<file path="src/rtl/note_sequencer_pkg.sv">
// Shared types and constants for the note sequencer: FSM state encoding,
// score word layout and default sizing.
package note_sequencer_pkg;

  typedef enum logic [2:0] {
    IDLE  = 3'd0,
    FETCH = 3'd1,
    LATCH = 3'd2,
    HOLD  = 3'd3,
    DONE  = 3'd4
  } seq_state_e;

  localparam int SCORE_W    = 15;
  localparam int PERIOD_MSB = 14;
  localparam int PERIOD_LSB = 1;
  localparam int PERIOD_W   = PERIOD_MSB - PERIOD_LSB + 1;
  localparam int REST_BIT   = 0;

  localparam int DEF_LENGTH   = 783;
  localparam int DEF_TICK_DIV = 16_666_666;
  localparam int DEF_AW       = 10;

  // Counter width for a modulo-n count; a single bit is kept when n <= 1.
  function automatic int cnt_width(input int n);
    return (n > 1) ? $clog2(n) : 1;
  endfunction

endpackage

</file>
<file path="src/rtl/note_sequencer_step_timer.sv">
// Step timer: counts enabled cycles modulo TICK_DIV; tick_last flags the
// final count of a note step.
module step_timer
  import note_sequencer_pkg::*;
#(
  parameter int TICK_DIV = DEF_TICK_DIV
) (
  input  logic clk,
  input  logic rst,
  input  logic clr,
  input  logic en,
  output logic tick_last
);

  localparam int TW = cnt_width(TICK_DIV);

  logic [TW-1:0] cnt_q, cnt_d;

  assign tick_last = (cnt_q == TW'(TICK_DIV - 1));

  // Wrap at the last count so the counter never exceeds TICK_DIV-1.
  always_comb begin
    cnt_d = cnt_q;
    if (clr) begin
      cnt_d = '0;
    end else if (en) begin
      cnt_d = tick_last ? '0 : cnt_q + 1'b1;
    end
  end

  always_ff @(posedge clk) begin
    if (rst) cnt_q <= '0;
    else     cnt_q <= cnt_d;
  end

endmodule

</file>
<file path="src/rtl/note_sequencer.sv">
// Score player: fetches {period, rest} words from a ROM and holds each note
// for TICK_DIV cycles. Define SEQ_LOOP_EN to replay the score endlessly.
//
//   state | meaning
//   IDLE  | waiting for start after reset
//   FETCH | rom_en high, rom_addr = idx
//   LATCH | rom_data captured into the note outputs, timer cleared
//   HOLD  | step timer running (frozen while paused)
//   DONE  | score finished, silent until start
module note_sequencer
  import note_sequencer_pkg::*;
#(
  parameter int LENGTH   = DEF_LENGTH,
  parameter int TICK_DIV = DEF_TICK_DIV,
  parameter int AW       = DEF_AW
) (
  input  logic                clk,
  input  logic                rst,
  input  logic                start,
  input  logic                pause,
  output logic                rom_en,
  output logic [AW-1:0]       rom_addr,
  input  logic [SCORE_W-1:0]  rom_data,
  output logic [PERIOD_W-1:0] note_period,
  output logic                note_rest,
  output logic                note_valid,
  output logic                note_strobe,
  output logic                done
);

  seq_state_e          state_q, state_d;
  logic [AW-1:0]       idx_q, idx_d;
  logic [PERIOD_W-1:0] period_q, period_d;
  logic                rest_q, rest_d;
  logic                valid_q, valid_d;
  logic                strobe_q, strobe_d;
  logic                tmr_clr, tmr_en, tick_last;

  step_timer #(.TICK_DIV(TICK_DIV)) u_step_timer (
    .clk       (clk),
    .rst       (rst),
    .clr       (tmr_clr),
    .en        (tmr_en),
    .tick_last (tick_last)
  );

  always_comb begin
    state_d  = state_q;
    idx_d    = idx_q;
    period_d = period_q;
    rest_d   = rest_q;
    valid_d  = valid_q;
    strobe_d = 1'b0;
    tmr_clr  = 1'b0;
    tmr_en   = 1'b0;
    if (start) begin
      state_d = FETCH;
      idx_d   = '0;
    end else begin
      case (state_q)
        FETCH: state_d = LATCH;
        LATCH: begin
          period_d = rom_data[PERIOD_MSB:PERIOD_LSB];
          rest_d   = rom_data[REST_BIT];
          valid_d  = 1'b1;
          strobe_d = 1'b1;
          tmr_clr  = 1'b1;
          state_d  = HOLD;
        end
        HOLD: begin
          tmr_en = !pause;
          if (!pause && tick_last) begin
            if (idx_q < AW'(LENGTH - 1)) begin
              idx_d   = idx_q + 1'b1;
              state_d = FETCH;
            end else begin
`ifdef SEQ_LOOP_EN
              idx_d   = '0;
              state_d = FETCH;
`else
              valid_d = 1'b0;
              state_d = DONE;
`endif
            end
          end
        end
        default: state_d = state_q;
      endcase
    end
  end

  always_ff @(posedge clk) begin
    if (rst) begin
      state_q  <= IDLE;
      idx_q    <= '0;
      period_q <= '0;
      rest_q   <= 1'b0;
      valid_q  <= 1'b0;
      strobe_q <= 1'b0;
    end else begin
      state_q  <= state_d;
      idx_q    <= idx_d;
      period_q <= period_d;
      rest_q   <= rest_d;
      valid_q  <= valid_d;
      strobe_q <= strobe_d;
    end
  end

  assign rom_en      = (state_q == FETCH);
  assign rom_addr    = (state_q == FETCH) ? idx_q : '0;
  assign note_period = period_q;
  assign note_valid  = valid_q;
  assign note_strobe = strobe_q;
  assign done        = (state_q == DONE);
  // A silent note, a pause or no note at all all mute the buzzer.
  assign note_rest   = rest_q || pause || (period_q == '0) || !valid_q;

endmodule

</file>
<file path="config.mk">
export PLATFORM = ihp-sg13g2
export DESIGN_NAME = note_sequencer
export DESIGN_NICKNAME = d
export VERILOG_FILES = /design/src/rtl/note_sequencer_pkg.sv /design/src/rtl/note_sequencer_step_timer.sv /design/src/rtl/note_sequencer.sv
export SDC_FILE = /design/constraint.sdc
export NUM_CORES = 1
export LEC_CHECK = 0
export BUFFER_PORTS_ARGS = -buffer_cell sg13g2_buf_4
export CAP_MARGIN = 20
export CORE_MARGIN = 20
export CORE_UTILIZATION = 35
export CTS_CLUSTER_DIAMETER = 40
export CTS_CLUSTER_SIZE = 7
export DETAILED_ROUTE_END_ITERATION = 7
export PLACE_DENSITY = 0.59
export SYNTH_ARGS = -nofsm -noshare
export SYNTH_HDL_FRONTEND = slang
export SYNTH_HIERARCHICAL = 1
export SYNTH_SLANG_ARGS = --single-unit
</file>
<file path="constraint.sdc">
create_clock -name clk -period 2.6 [get_ports clk]
set_input_delay 0.39 -clock clk [delete_from_list [all_inputs] [get_ports clk]]
set_output_delay 0.39 -clock clk [all_outputs]
set_load 0.02 [all_outputs]
</file>
==> metrics <==
max-fanout violation count 0; area grow syn2layout 23.1%; top-count cell post-synth dfrbpq_1; IO buf count 47; H-tree depth 3; r2r setup slk 550 ps; Sw Share 0.140; CTS tree done; Crit path required time 2710 ps; Clock transition at path regs about 50 ps; Clk Latency, worst-skew pair 230 ps; CTS Buffer Depth 2; Site Rows 31; DR iter-0 viols 77; CTS-repair resized insts 0; DIE AREA 0.0259 sq mm; Crit Path Max Fanout 8; Max-cap violations 0; routed wire length between 8000 and 9000 um; placed insts ~410; I/O pins between 40 and 50; Syn. warnings 4; WL Metal2 between 4000 and 5000 um; PD cells around 240 mW/mm^2; Setup crit end kind register; top cells by area, synth dfrbpq_1 52%, nand2_1 6.4%, nor2_1 5.3%; Metal3 routed WL between 3000 and 4000 um; Yosys top cell by area dfrbpq_1; crit path time final between 2000 and 2500 ps; cell mode on critical path nand4_1; final setup fails 0; Core ar. ~0.014 sq mm; Crit path largest cell delay around 350 ps; Max VDD drop around 8.4 mV; Worst-Margin Slew approximately 320 ps; dpl hpwl 6960 um; Die Span Y between 150 and 200 um; GR Util All Layers 0.0479; # Taps 0; Int Power 1.28 mW; Final Max Slew Viols 0; Top FF cell, synth dfrbpq_1; critical path cell sequence inv_1, nand2_1, nor3_1, nand4_1, nor4_2, buf_1, nand4_1, xor2_1, nor2_2; Netlist cell types 34; Leakage 512 nW; first-pass GRT wire length 14,500 um; gpl congestion around 0.5; class of the worst hold path input port to register; switching power between 200 and 250 uW; DRC Markers 0; antenna violations before repair 0; antenna cell count 0; Slew HR 0.874; gr ovfl total 0; NumNets Final roughly 440; Inserted Clock Buffers 9; CP max stage cell nand4_1; WS Path Type register to register; setup TNS 0 ps; vias in the first global route 2,489; DR vias/cell 5.37; via count ~2,300; count of state elements after synthesis 54; Starting Density 0.362; post-route insts no fill about 430; Hold Vio Cnt, Final 0; die span in x 161 um; Syn Std Cell Area roughly 0.0051 sq mm; Metal4 WL post-DR approximately 48 um; Comb pwr share 0.039; maximum clock frequency 0.488 GHz; detailed-route wire length per cell 20.3 um; final period utilization 0.788; Post-CTS Setup Bufs 0; sequential fraction of the synthesis area 0.517; pin count of the biggest net entering global routing 9; outcome finished, final reports clean; CTS sink count 54; crit path DAT 2160 ps; Clk pwr share 0.203; Post-Synthesis Cells ~310; Hold-fix buffers, CTS 0; top post-synthesis cells by count 54 x dfrbpq_1, 45 x nand2_1, 37 x nor2_1, 24 x a21oi_1, 18 x nand3_1; Synth top area share 0.517; Worst setup SP type register; Mean Syn Cell Area ~16 sq um; unrepaired setup endpoints after global routing no; FILL cells slightly below 900; Seq pwr share 0.758; DR pass1 iterations 4; CTS root buf buf_4; share of layout cells above drive strength 1 0.155; post-route ant nets 0; clock skew after layout between 4 and 5 ps
-- placed cells by master, fill, tap and decap left out, types with 2 or more instances in the layout --
cell type  count
mux2_1         5
and2_1        13
nor4_1         6
nor2b_2        2
nor3_1        15
buf_4         56
o21ai_1        9
or2_1          3
a21oi_1       24
nor4_2         3
nor2_2         2
and4_1         3
nand3_1       18
tiehi         54
nor2b_1        3
xnor2_1        9
nand2_1       45
xor2_1        12
buf_1         13
nor2_1        37
a21o_1         3
inv_1         15
and3_1         4
nand4_1        9
or3_1          2
dfrbpq_1      54
-- per-layer routing --
layer / part of all wire / GRT usage
Metal4: 0.0056 / 0
Metal5: 0.0021 / 0
Metal3: 0.44 / 0.0760
Metal2: 0.55 / 0.121
-- kinds of logic after synthesis --
group / count (synthesis) / synth area share
simple gates: 170 / 0.298
xor+xnor: 21 / 0.0596
other cells: 2 / 0.00284
flops: 54 / 0.517
mux: 5 / 0.0177
compound gates: 36 / 0.0660
buf+inv: 25 / 0.0383
-- through the flow --
stage          total power [mW]   util  instance area (sq um)  hold WS, ps  setup WS, ps
6_report                   1.49  0.446                   6290          311           550
5_1_grt                    1.54  0.446                   6290          297           339
4_1_cts                    1.50  0.446                   6290          301           524
3_5_place_dp               1.20  0.436                   6150          304           478
3_3_place_gp               1.20  0.436                   6150          295           552
2_1_floorplan              1.17      -                   5490          278           773
-- worst max-delay path, delay by kind of cell (launching register included) --
family	cells	cell delay, ps
AND/OR/NAND/NOR	6	1290
buffers and inverters	2	280
flip-flops	1	220
XOR/XNOR	1	130
-- area by class of cell --
| type | count | area, sq um | area share |
|---|---|---|---|
| tie | 54 | 392 | 0.0623 |
| inverter | 14 | 81.6 | 0.0130 |
| timing repair buffer | 60 | 777 | 0.123 |
| sequential | 54 | 2650 | 0.420 |
| multi-input combinational | 232 | 2260 | 0.359 |
| clock buffer | 9 | 131 | 0.0208 |
| clock inverter | 2 | 10.9 | 0.00173 |
-- state kept, by name, indices dropped and copies added (netlist names) --
signal              cells
note_valid              1
note_period            14
state_q                 3
u_step_timer/cnt_q     24
rest_q                  1
note_strobe             1
idx_q                  10
-- power by group through the flow --
stage / registers [mW] / clock network [mW] / logic, mW
finish: 1.13 / 0.301 / 0.0581
global route: 1.13 / 0.347 / 0.0665
CTS: 1.13 / 0.319 / 0.0585
detailed placement: 1.14 / 0 / 0.0583
global placement: 1.14 / 0 / 0.0583
floorplan: 1.15 / 0 / 0.0292
-- worst paths after layout --
path | from | endpoint | depth (start not counted)
setup / recovery | state_q[2] | u_step_timer/cnt_q[20] | 9
hold / removal | rst | state_q[0] | 2
setup reg to reg | state_q[2] | u_step_timer/cnt_q[20] | 9
hold reg to reg | rest_q | rest_q | 2
Note: power is estimated with default switching activity, not from simulation.
